`config.mk`:
```
export PLATFORM = asap7
export DESIGN_NAME = wts_timer
export DESIGN_NICKNAME = d
export VERILOG_FILES = /design/src/rtl/wts_timer.sv
export SDC_FILE = /design/constraint.sdc
export NUM_CORES = 1
export LEC_CHECK = 0
export BUFFER_PORTS_ARGS = -buffer_cell BUFx2_ASAP7_75t_R
export CAP_MARGIN = 0
export CELL_PAD_IN_SITES_DETAIL_PLACEMENT = 1
export CELL_PAD_IN_SITES_GLOBAL_PLACEMENT = 2
export CORE_ASPECT_RATIO = 1.25
export CORE_MARGIN = 1
export CORE_UTILIZATION = 40
export CORNER = TC
export CTS_CLUSTER_DIAMETER = 25
export CTS_CLUSTER_SIZE = 40
export DETAILED_ROUTE_END_ITERATION = 8
export GPL_ROUTABILITY_DRIVEN = 0
export GPL_TIMING_DRIVEN = 0
export PLACE_DENSITY_LB_ADDON = 0.1
export REMOVE_ABC_BUFFERS = 1
export SYNTH_ARGS = -nofsm -noshare
export SYNTH_HDL_FRONTEND = slang
export SYNTH_SLANG_ARGS = --single-unit
```
`constraint.sdc`:
```
# times in ps, capacitances in fF
create_clock -name clk -period 510 [get_ports clk]
set_clock_uncertainty 5 [all_clocks]
set_input_delay 25.5 -clock clk [delete_from_list [all_inputs] [get_ports clk]]
set_output_delay 25.5 -clock clk [all_outputs]
set_load 2 [all_outputs]
```
`src/rtl/wts_timer.sv`:
```
// Dual interval timer / interrupt source for the wave-table sound cartridge.
// Two independent one-shot/repeat countdowns; status reads clear the flags.
module wts_timer #(
  parameter int unsigned PRESCALE = 2048,
  parameter int unsigned PERIOD_W = 6
) (
  input  logic       clk,
  input  logic       reset,
  input  logic       wr,
  input  logic       rd,
  input  logic [1:0] address,
  input  logic [7:0] wdata,
  output logic [7:0] rdata,
  output logic       rdata_en,
  output logic       irq
);

  localparam int unsigned PS_W  = $clog2(PRESCALE);
  localparam int unsigned CNT_W = PERIOD_W + PS_W;

  typedef enum logic {IDLE, RUN} state_e;

  state_e               state_q  [2];
  state_e               state_d  [2];
  logic [CNT_W-1:0]     cnt_q    [2];
  logic [CNT_W-1:0]     cnt_d    [2];
  logic [PERIOD_W-1:0]  period_q [2];
  logic [PERIOD_W-1:0]  period_d [2];
  logic [1:0]           mode_q, mode_d;
  logic [1:0]           flag_q, flag_d;
  logic [7:0]           rdata_q, rdata_d;
  logic                 rdata_en_q, rdata_en_d;
  logic                 irq_q, irq_d;

  logic [1:0]           fire;
  logic [1:0]           tsel;
  logic                 sel;
  logic [7:0]           rd_val;

  assign sel  = address[1];
  assign tsel = address[1] ? 2'b10 : 2'b01;

  always_comb begin
    state_d    = state_q;
    cnt_d      = cnt_q;
    period_d   = period_q;
    mode_d     = mode_q;
    flag_d     = flag_q;
    fire       = '0;
    rd_val     = '0;

    for (int unsigned i = 0; i < 2; i++) begin
      fire[i] = (state_q[i] == RUN) && (cnt_q[i] == '0);

      case (state_q[i])
        IDLE: ;
        RUN: begin
          if (cnt_q[i] == '0) begin
            if (mode_q[i]) state_d[i] = IDLE;
            else           cnt_d[i]   = {period_q[i], {PS_W{1'b0}}};
          end else begin
            cnt_d[i] = cnt_q[i] - CNT_W'(1);
          end
        end
        default: state_d[i] = IDLE;
      endcase

      // A control write overrides whatever the countdown did this cycle
      if (wr && !address[0] && tsel[i]) begin
        if (wdata[7]) begin
          state_d[i]  = RUN;
          mode_d[i]   = wdata[6];
          period_d[i] = wdata[PERIOD_W-1:0];
          cnt_d[i]    = {wdata[PERIOD_W-1:0], {PS_W{1'b0}}};
        end else begin
          state_d[i] = IDLE;
          cnt_d[i]   = '0;
        end
      end

      // Set from a fire takes priority over clear-on-read
      if (fire[i])                           flag_d[i] = 1'b1;
      else if (rd && address[0] && tsel[i])  flag_d[i] = 1'b0;
    end

    if (address[0]) begin
      rd_val[7] = ~flag_q[sel];
      rd_val[6] = (state_q[sel] == RUN);
    end else begin
      rd_val[7]            = (state_q[sel] == RUN);
      rd_val[6]            = mode_q[sel];
      rd_val[PERIOD_W-1:0] = period_q[sel];
    end
  end

  assign rdata_d    = rd ? rd_val : rdata_q;
  assign rdata_en_d = rd;
  assign irq_d      = |flag_d;

  always_ff @(posedge clk or posedge reset) begin
    if (reset) begin
      state_q    <= '{default: IDLE};
      cnt_q      <= '{default: '0};
      period_q   <= '{default: '0};
      mode_q     <= '0;
      flag_q     <= '0;
      rdata_q    <= '0;
      rdata_en_q <= 1'b0;
      irq_q      <= 1'b0;
    end else begin
      state_q    <= state_d;
      cnt_q      <= cnt_d;
      period_q   <= period_d;
      mode_q     <= mode_d;
      flag_q     <= flag_d;
      rdata_q    <= rdata_d;
      rdata_en_q <= rdata_en_d;
      irq_q      <= irq_d;
    end
  end

  assign rdata    = rdata_q;
  assign rdata_en = rdata_en_q;
  assign irq      = irq_q;

endmodule

```
==> flow_metrics.env, run 1 <==
export IMPL_status="finished, final reports clean"
export IMPL_hold_class="input port to asynchronous set/reset pin"
export IMPL_grt_busiest_layer="M2"
export IMPL_grt_total_usage_pct=7.61
export IMPL_final_area_um2=64.7
export IMPL_synth_area_um2=55.7
export IMPL_seq_area_frac_synth_pct=42.2
export IMPL_finalCoreUtilization_pct=47.7
export IMPL_grt_pass1_vias=3785
export IMPL_holdBufCountCts=13
export IMPL_path_cells="AND3x1 > AND3x1 > AO32x1 > AO221x2"
export IMPL_cts_buffer_depth=2
export IMPL_synthToLayoutAreaGrowth_pct=16.3
export IMPL_synth_fa_ha_area_share_pct=0
export IMPL_nets=499
export IMPL_postCtsSetupRepairBufs=0
export IMPL_wl_per_cell_um=2.00
export IMPL_routed_via_density=6.70
export IMPL_grt_pass1_wl_um=1860
export IMPL_cts_repair_resize_count=0
export IMPL_core_um2=136
export IMPL_ys_ff_latch=62
export IMPL_worstPathMaxFanout=18
export IMPL_clk_pin_slew_worst_paths_ps=24
export IMPL_cts_tree="done"
export IMPL_hold_violations=0
export IMPL_cap_violations=0
export IMPL_end_kind="register"
export IMPL_chipHeight_um=15.2
export IMPL_crit_path_max_incr_delay_ps=99
export IMPL_crit_type="register to register"
export IMPL_use_m3_pct=16.5
export IMPL_yosysUniqueCellTypes=41
export IMPL_drtIter0Drc=89
export IMPL_multiInputGateArea_um2=28.1
export IMPL_dr_pass1_iters=3
export IMPL_max_slew_margin_pct=52.1
export IMPL_crit_buf_inv=0
export IMPL_yosys_warnings=1
export IMPL_vdd_ir_drop_max_uv=2510
export IMPL_ios=24
export IMPL_cp_arrival_ps=415
export IMPL_core_rowCount=48
export IMPL_crit_family="compound AO/OA/AOI/OAI gates"
export IMPL_synth_ff_type="DFFASRHQNx1"
export IMPL_power_uw=606
export IMPL_vias=3927
export IMPL_synth_xor_area_share_pct=2.59
export IMPL_layout_drive_gt1_share_pct=32.7
export IMPL_tns_ps=0
export IMPL_preCtsSetupSlack_ps=136
export IMPL_worst_pin_slew_ps=153
export IMPL_grt_m4_usage_pct=1.45
export IMPL_critPathSlowestCell="AO32x1"
export IMPL_start_util_pct=41.0
export IMPL_clock_latency_ps=63
export IMPL_placed_area_um2=61.9
export IMPL_final_setup_viol_count=0
export IMPL_cp_start_kind="register"
export IMPL_overflow=0
export IMPL_crit_top_cell="AND3x1"
export IMPL_num_antenna_cells=0
export IMPL_rsz0062_at_grt="no"
export IMPL_powerDensity_nw_per_um2=9370
export IMPL_synth_compound_area_share_pct=27.9
export IMPL_synth_comb_area_leader="compound AO/OA/AOI/OAI gates"
export IMPL_htreeDepth=3
export IMPL_drt_wl_total_um=1170
export IMPL_dieArea_um2=191
export IMPL_chipWidth_um=12.6
export IMPL_seq_area_um2=23.5
export IMPL_synthesis_instances=389
export IMPL_drc=0
export IMPL_fillers=899
export IMPL_ant_nets=0
export IMPL_p_leak_uw=0.0415
export IMPL_async_reset_ff_share_pct=100
export IMPL_grt_max_degree=28
export IMPL_place_hpwl_um=861
export IMPL_yosys_area_share_simple_pct=20.0
export IMPL_portBuffers=23
export IMPL_layout_min_cycle_time_ps=377
export IMPL_fin_ws_ps=133
export IMPL_cts_root_buffer="BUFx4"
export IMPL_fmax_mhz=2650
export IMPL_grtUsagem2_pct=16.7
export IMPL_crit_required_ps=548
export IMPL_cts_buffers=9
export IMPL_cts_sinks=62
export IMPL_avgSynthCellArea_um2=0.143
export IMPL_slew_violations=0
export IMPL_period_share_pct=74.0
## cell usage after synthesis, types with 4 or more instances
master        n  share of area, %
OR3x1         5              0.79
BUFx2         9               1.2
AO21x1       39               6.1
AO31x2        4               1.7
INVx1        57               4.5
NOR2x1       12               1.9
AO32x1        5               1.0
AO22x1        6               1.4
OAI22x1       8               2.1
AND4x1       10               1.8
OA211x2      13               2.7
DFFASRHQNx1  62                42
AND2x2       22               3.5
XNOR2x2       9               2.6
AOI21x1       4              0.84
AND3x1       23               3.6
NAND2x1      17               2.7
OA21x2       26               4.8
OR2x2         4              0.63
AO21x2        5              0.92
AND5x1        6               1.3
AND4x2        6               1.3
OA31x2        4               1.6
## per-stage QoR
step,hold WS (ps),std cells
after global placement,45.5,554
after floorplan,10.1,435
final,2.17,586
after global routing,0.246,586
after detailed placement,36.7,556
after CTS,0.110,585
## path summary, 6_finish.rpt
path	start	endpoint	slack [ps]	cells past startpoint
hold reg to reg	rdata[1]	rdata[1]	50	1
min in group clk	wdata[4]	period_q[4]	5	3
max in group asynchronous	reset	cnt_q[27]	407	6
setup reg to reg	cnt_q[22]	cnt_q[26]	133	4
setup / recovery	cnt_q[22]	cnt_q[26]	133	4
hold / removal	reset	cnt_q[8]	2	4
## cell type report
cell class	count	area share [%]
multi-input cells	254	43.4
flip-flops and latches	62	36.3
repair buffers	39	5.16
well taps	96	4.32
tie cells	62	4.19
inverters	57	3.87
clock buffers	14	2.50
clock inverters	2	0.248
## kinds of logic (layout without fill, tap and decap cells)
group           after synthesis  in the layout
compound gates              131            131
flops                        62             62
buf+inv                      72            112
other cells                   1             62
simple gates                114            114
xor+xnor                      9              9
## worst reg2reg max path, stage by stage, from the launching register on
cell	delay, ps
DFFASRHQNx1	82
AND3x1	52
AND3x1	61
AO32x1	100
AO221x2	58
## state kept, by name, indices dropped and copies added, names as in the netlist
name	flops
cnt_q	34
period_q	12
rdata	8
flag_q	2
mode_q	2
state_q	2
irq	1
rdata_en	1
## cells in the final DEF, fill, tap and decap left out, drive strengths merged, types with 4 or more instances in the layout
| cell | instances |
|---|---|
| AND3 | 24 |
| OR2 | 4 |
| DFFASRHQN | 62 |
| AO22 | 9 |
| AOI21 | 4 |
| INV | 59 |
| AO31 | 4 |
| OA211 | 13 |
| NAND2 | 17 |
| AND5 | 7 |
| OR3 | 5 |
| AO32 | 5 |
| AND4 | 16 |
| OA31 | 4 |
| AO221 | 5 |
| BUF | 53 |
| AO21 | 44 |
| TIEHI | 62 |
| NOR2 | 12 |
| OA21 | 26 |
| OAI22 | 8 |
| AND2 | 23 |
| XNOR2 | 9 |
## report_power, final
part / leakage, uW / total, uW / switching (uW) / internal, uW
Combinational: 0.0288 / 265 / 123 / 142
Sequential: 0.0105 / 230 / 51.2 / 179
Clock: 0.00217 / 111 / 52.6 / 58.3
Total: 0.0415 / 606 / 227 / 379
## metal layers
| layer | wire length [um] | vias to the layer above | part of all wire (%) |
|---|---|---|---|
| M7 | 0 | - | 0 |
| M5 | 25 | 0 | 2.1 |
| M2 | 477 | 2275 | 41 |
| M4 | 42 | 25 | 3.6 |
| M3 | 624 | 110 | 53 |
| M1 | - | 1517 | - |
| M6 | 0 | 0 | 0 |
No activity file was read; power rests on OpenSTA's default activity.
==> run 2: changes to the inputs <==
==> constraint.sdc (replaced) <==
# times in ps, capacitances in fF
create_clock -name clk -period 385 [get_ports clk]
set_clock_uncertainty 5 [all_clocks]
set_input_delay 19.25 -clock clk [delete_from_list [all_inputs] [get_ports clk]]
set_output_delay 19.25 -clock clk [all_outputs]
set_load 2 [all_outputs]
==> run 2 against run 1 <==
Maximum frequency increased by 8.5%. Sequential share of layout area decreased by 0.25 points. Critical path depth increased by 1. Design area increased by 0.70%.
==> flow_metrics.env, run 2 (same netlist as run 1, synthesis figures left out) <==
export IMPL_hold_violations=0
export IMPL_vias=4051
export IMPL_cap_violations=0
export IMPL_start_util_pct=41.0
export IMPL_vdd_ir_drop_max_uv=3320
export IMPL_worstPathMaxFanout=18
export IMPL_fillers=904
export IMPL_num_antenna_cells=0
export IMPL_status="finished, final reports clean"
export IMPL_crit_required_ps=424
export IMPL_cts_tree="done"
export IMPL_drtIter0Drc=106
export IMPL_slew_violations=0
export IMPL_portBuffers=23
export IMPL_dr_pass1_iters=3
export IMPL_nets=505
export IMPL_wl_per_cell_um=2.01
export IMPL_postCtsSetupRepairBufs=0
export IMPL_fmax_mhz=2880
export IMPL_final_setup_viol_count=0
export IMPL_clk_pin_slew_worst_paths_ps=24
export IMPL_core_um2=136
export IMPL_layout_min_cycle_time_ps=348
export IMPL_routed_via_density=6.84
export IMPL_ios=24
export IMPL_path_cells="AND3x1 > AND3x1 > AO32x2 > AO21x1 > OA21x2"
export IMPL_hold_class="input port to register"
export IMPL_top_register="cnt_q"
export IMPL_final_cell_mix="DFFASRHQNx1 (62), TIEHIx1 (62), INVx1 (56)"
export IMPL_grt_pass1_vias=3849
export IMPL_cts_root_buffer="BUFx4"
export IMPL_p_leak_uw=0.0419
export IMPL_synthToLayoutAreaGrowth_pct=17.1
export IMPL_place_hpwl_um=861
export IMPL_crit_path_max_incr_delay_ps=82
export IMPL_grt_max_degree=28
export IMPL_dieArea_um2=191
export IMPL_drt_wl_total_um=1190
export IMPL_overflow=0
export IMPL_chipWidth_um=12.6
export IMPL_htreeDepth=3
export IMPL_cts_buffer_depth=2
export IMPL_clock_latency_ps=63
export IMPL_grt_total_usage_pct=7.77
export IMPL_end_kind="register"
export IMPL_period_share_pct=90.3
export IMPL_critPathSlowestCell="DFFASRHQNx1"
export IMPL_cts_sinks=62
export IMPL_chipHeight_um=15.2
export IMPL_ant_nets=0
export IMPL_cp_start_kind="register"
export IMPL_tns_ps=0
export IMPL_worst_pin_slew_ps=133
export IMPL_crit_type="register to register"
export IMPL_power_uw=805
export IMPL_largest_reg_flops=34
export IMPL_max_slew_margin_pct=58.5
export IMPL_cts_buffers=9
export IMPL_layout_drive_gt1_share_pct=33.7
export IMPL_drc=0
export IMPL_grt_pass1_wl_um=1890
export IMPL_crit_top_cell="AND3x1"
export IMPL_powerDensity_nw_per_um2=12400
export IMPL_rsz0062_at_grt="no"
export IMPL_core_rowCount=48
export IMPL_cp_arrival_ps=387
## run 2: report_power, final
group          internal (uW)  switching, uW  total, uW
Combinational            189            164        353
Clock                   77.2           70.1        147
Sequential               237           68.0        305
Total                    503            302        805
## run 2: final timing paths
check | to | depth (start not counted) | slack, ps | from
setup / recovery | cnt_q[30] | 5 | 37 | cnt_q[22]
hold / removal | flag_q[0] | 3 | 3 | address[0]
setup reg to reg | cnt_q[30] | 5 | 37 | cnt_q[22]
hold reg to reg | rdata[1] | 1 | 50 | rdata[1]
max in group asynchronous | cnt_q[27] | 6 | 316 | reset
min in group asynchronous | cnt_q[16] | 5 | 4 | reset
## run 2: worst max-delay path: cells and delay by family, from the launching register on
family,cells,cell delay [ps]
DFF,1,82
and+or+nand+nor,2,112
AOI/OAI and AO/OA,3,125
## run 2: layer usage
layer	vias up	share of wire, %	global-route usage, %	wire length (um)
M1	1529	-	-	-
M2	2365	41	17.1	483
M3	130	53	16.9	634
M4	27	4.1	1.45	49
M5	0	2.1	2.05	25
M6	0	0	0	0
M7	-	0	0	0
## run 2: what timing repair did
item / in CTS / in global routing
resized for setup: 0 / 1
endpoints found under the setup margin: 0 / 4
hold buffers: 19 / 1
endpoints found under the hold margin: 46 / 1
## run 2: layout make-up
| class | instances | area (um^2) | share of cell area [%] |
|---|---|---|---|
| tie cells | 62 | 2.71 | 4.16 |
| repair buffers | 45 | 3.78 | 5.79 |
| clock buffers | 14 | 1.62 | 2.48 |
| multi-input cells | 254 | 28.1 | 43.1 |
| clock inverters | 2 | 0.160 | 0.246 |
| well taps | 96 | 2.80 | 4.29 |
| flip-flops and latches | 62 | 23.5 | 36.1 |
| inverters | 57 | 2.51 | 3.85 |
## run 2: metrics by stage
step / utilization (%) / setup slack (ps) / cells / area [um^2] / hold WS (ps)
global placement: 45.1 / 7.86 / 554 / 61.3 / 39.3
global route: 48.0 / 29.9 / 592 / 65.2 / 0.731
CTS: 47.9 / 8.73 / 591 / 65.1 / 1.11
finish: 48.0 / 37.3 / 592 / 65.2 / 2.98
floorplan: - / 52.6 / 435 / 56.8 / 3.87
detailed placement: 45.6 / 11.5 / 556 / 61.9 / 30.4
==> run 3: changes to the inputs <==
--- a/config.mk
+++ b/config.mk
@@ -11,7 +11,7 @@
 export CELL_PAD_IN_SITES_GLOBAL_PLACEMENT = 2
 export CORE_ASPECT_RATIO = 1.25
 export CORE_MARGIN = 1
-export CORE_UTILIZATION = 40
+export CORE_UTILIZATION = 42
 export CORNER = TC
 export CTS_CLUSTER_DIAMETER = 25
 export CTS_CLUSTER_SIZE = 40
==> constraint.sdc (replaced) <==
# times in ps, capacitances in fF
create_clock -name clk -period 385 [get_ports clk]
set_clock_uncertainty 5 [all_clocks]
set_input_delay 19.25 -clock clk [delete_from_list [all_inputs] [get_ports clk]]
set_output_delay 19.25 -clock clk [all_outputs]
set_load 0.5 [all_outputs]
==> run 3 against run 2 <==
First-iteration DRC count decreased by 3.8%. Sequential power barely moved. Clock power increased by 12%. Design area is 0.29% higher. Critical path type unchanged. Critical endpoint is now cnt_q[18].
==> flow_metrics.env, run 3 (same netlist as run 1, synthesis figures left out) <==
export IMPL_power_uw=820
export IMPL_postCtsSetupRepairBufs=0
export IMPL_grt_max_degree=26
export IMPL_core_um2=130
export IMPL_portBuffers=23
export IMPL_critPathSlowestCell="DFFASRHQNx1"
export IMPL_place_hpwl_um=865
export IMPL_top_register="cnt_q"
export IMPL_route_m3_wl_um=628
export IMPL_wl_per_cell_um=2.00
export IMPL_crit_family="compound AO/OA/AOI/OAI gates"
export IMPL_chipHeight_um=14.9
export IMPL_grt_pass1_vias=3851
export IMPL_crit_required_ps=425
export IMPL_hold_class="input port to asynchronous set/reset pin"
export IMPL_powerDensity_nw_per_um2=12500
export IMPL_clk_pin_slew_worst_paths_ps=23
export IMPL_synthToLayoutAreaGrowth_pct=17.4
export IMPL_path_cells="AND4x2 > AND3x1 > AO32x2 > AO21x1 > AO22x2"
export IMPL_slew_violations=0
export IMPL_htreeDepth=3
export IMPL_num_antenna_cells=0
export IMPL_clock_latency_ps=62
export IMPL_period_share_pct=89.9
export IMPL_nets=505
export IMPL_ios=24
export IMPL_routed_via_density=6.82
export IMPL_fmax_mhz=2890
export IMPL_layout_drive_gt1_share_pct=33.7
export IMPL_cts_sinks=62
export IMPL_dr_pass1_iters=4
export IMPL_cts_tree="done"
export IMPL_start_util_pct=42.8
export IMPL_cp_arrival_ps=386
export IMPL_wl_m4_um=74
export IMPL_crit_type="register to register"
export IMPL_core_rowCount=47
export IMPL_end_kind="register"
export IMPL_layout_min_cycle_time_ps=346
export IMPL_grt_total_usage_pct=8.12
export IMPL_cts_buffer_depth=2
export IMPL_vias=4025
export IMPL_cp_start_kind="register"
export IMPL_cts_root_buffer="BUFx4"
export IMPL_top_layer="M5"
export IMPL_cts_buffers=9
export IMPL_final_cell_mix="DFFASRHQNx1 (62), TIEHIx1 (62), INVx1 (56)"
export IMPL_largest_reg_flops=34
export IMPL_overflow=0
export IMPL_status="finished, final reports clean"
export IMPL_vdd_ir_drop_max_uv=3500
export IMPL_worst_pin_slew_ps=129
export IMPL_rsz0062_at_grt="no"
export IMPL_crit_path_max_incr_delay_ps=77
export IMPL_dieArea_um2=183
export IMPL_drt_wl_total_um=1180
export IMPL_hold_violations=0
export IMPL_grt_pass1_wl_um=1920
export IMPL_tns_ps=0
export IMPL_m2Wirelength_um=450
export IMPL_crit_buf_inv=0
export IMPL_max_slew_margin_pct=59.6
export IMPL_chipWidth_um=12.3
export IMPL_p_leak_uw=0.0423
export IMPL_hold_slack_ps=2.24
export IMPL_worstPathMaxFanout=18
export IMPL_cap_violations=0
export IMPL_final_setup_viol_count=0
export IMPL_ant_nets=0
export IMPL_drc=0
export IMPL_drtIter0Drc=102
[run 3: cell types whose count changed in the layout (fill, tap and decap cells not counted)]
cell | previous run | this run
BUFx2 | 45 | 44
INVx4 | 1 | 0
BUFx10 | 1 | 3
[run 3: final cells by class]
class,count,area (um^2)
timing repair buffer,45,3.78
inverter,57,2.51
multi-input combinational,254,28.1
tap,94,2.74
clock inverter,1,0.0729
clock buffer,15,1.95
fill,919,64.8
sequential,62,23.5
tie,62,2.71
[run 3: repair_timing]
item,CTS,global route
resized for setup,0,1
hold buffers,20,0
hold endpoints to repair,43,0
endpoints found under the setup margin,0,7
[run 3: metrics by stage]
step | std cells | util, % | worst slack [ps] | area, um^2
2_1_floorplan | 435 | - | 52.6 | 56.8
3_3_place_gp | 552 | 47.0 | 9.29 | 61.2
3_5_place_dp | 554 | 47.5 | 9.07 | 61.9
4_1_cts | 590 | 50.2 | 8.07 | 65.4
5_1_grt | 590 | 50.2 | 26.2 | 65.4
6_report | 590 | 50.2 | 38.7 | 65.4
[run 3: worst min-delay path, cell delays in order]
cell     delay, ps
BUFx2           15
BUFx2           17
BUFx2           18
INVx2            9
BUFx16f         22
[run 3: power by group]
group | internal (uW) | switching, uW
registers | 237 | 68.0
logic | 189 | 162
clock network | 95.1 | 69.5
[run 3: worst paths after layout]
check                          start           to  slack (ps)  depth (start not counted)
setup / recovery           cnt_q[17]    cnt_q[18]          39                          5
max in group asynchronous      reset    cnt_q[27]         317                          6
hold / removal                 reset    cnt_q[16]           2                          5
hold reg to reg             rdata[0]     rdata[0]          50                          1
min in group clk            wdata[3]  period_q[3]           2                          3
setup reg to reg           cnt_q[17]    cnt_q[18]          39                          5
[run 3: routing by layer]
metal | GRT usage (%) | up-vias
M1 | - | 1529
M2 | 18.1 | 2324
M3 | 17.3 | 147
M4 | 1.69 | 25
M5 | 2.16 | 0
M6 | 0 | 0
M7 | 0 | -
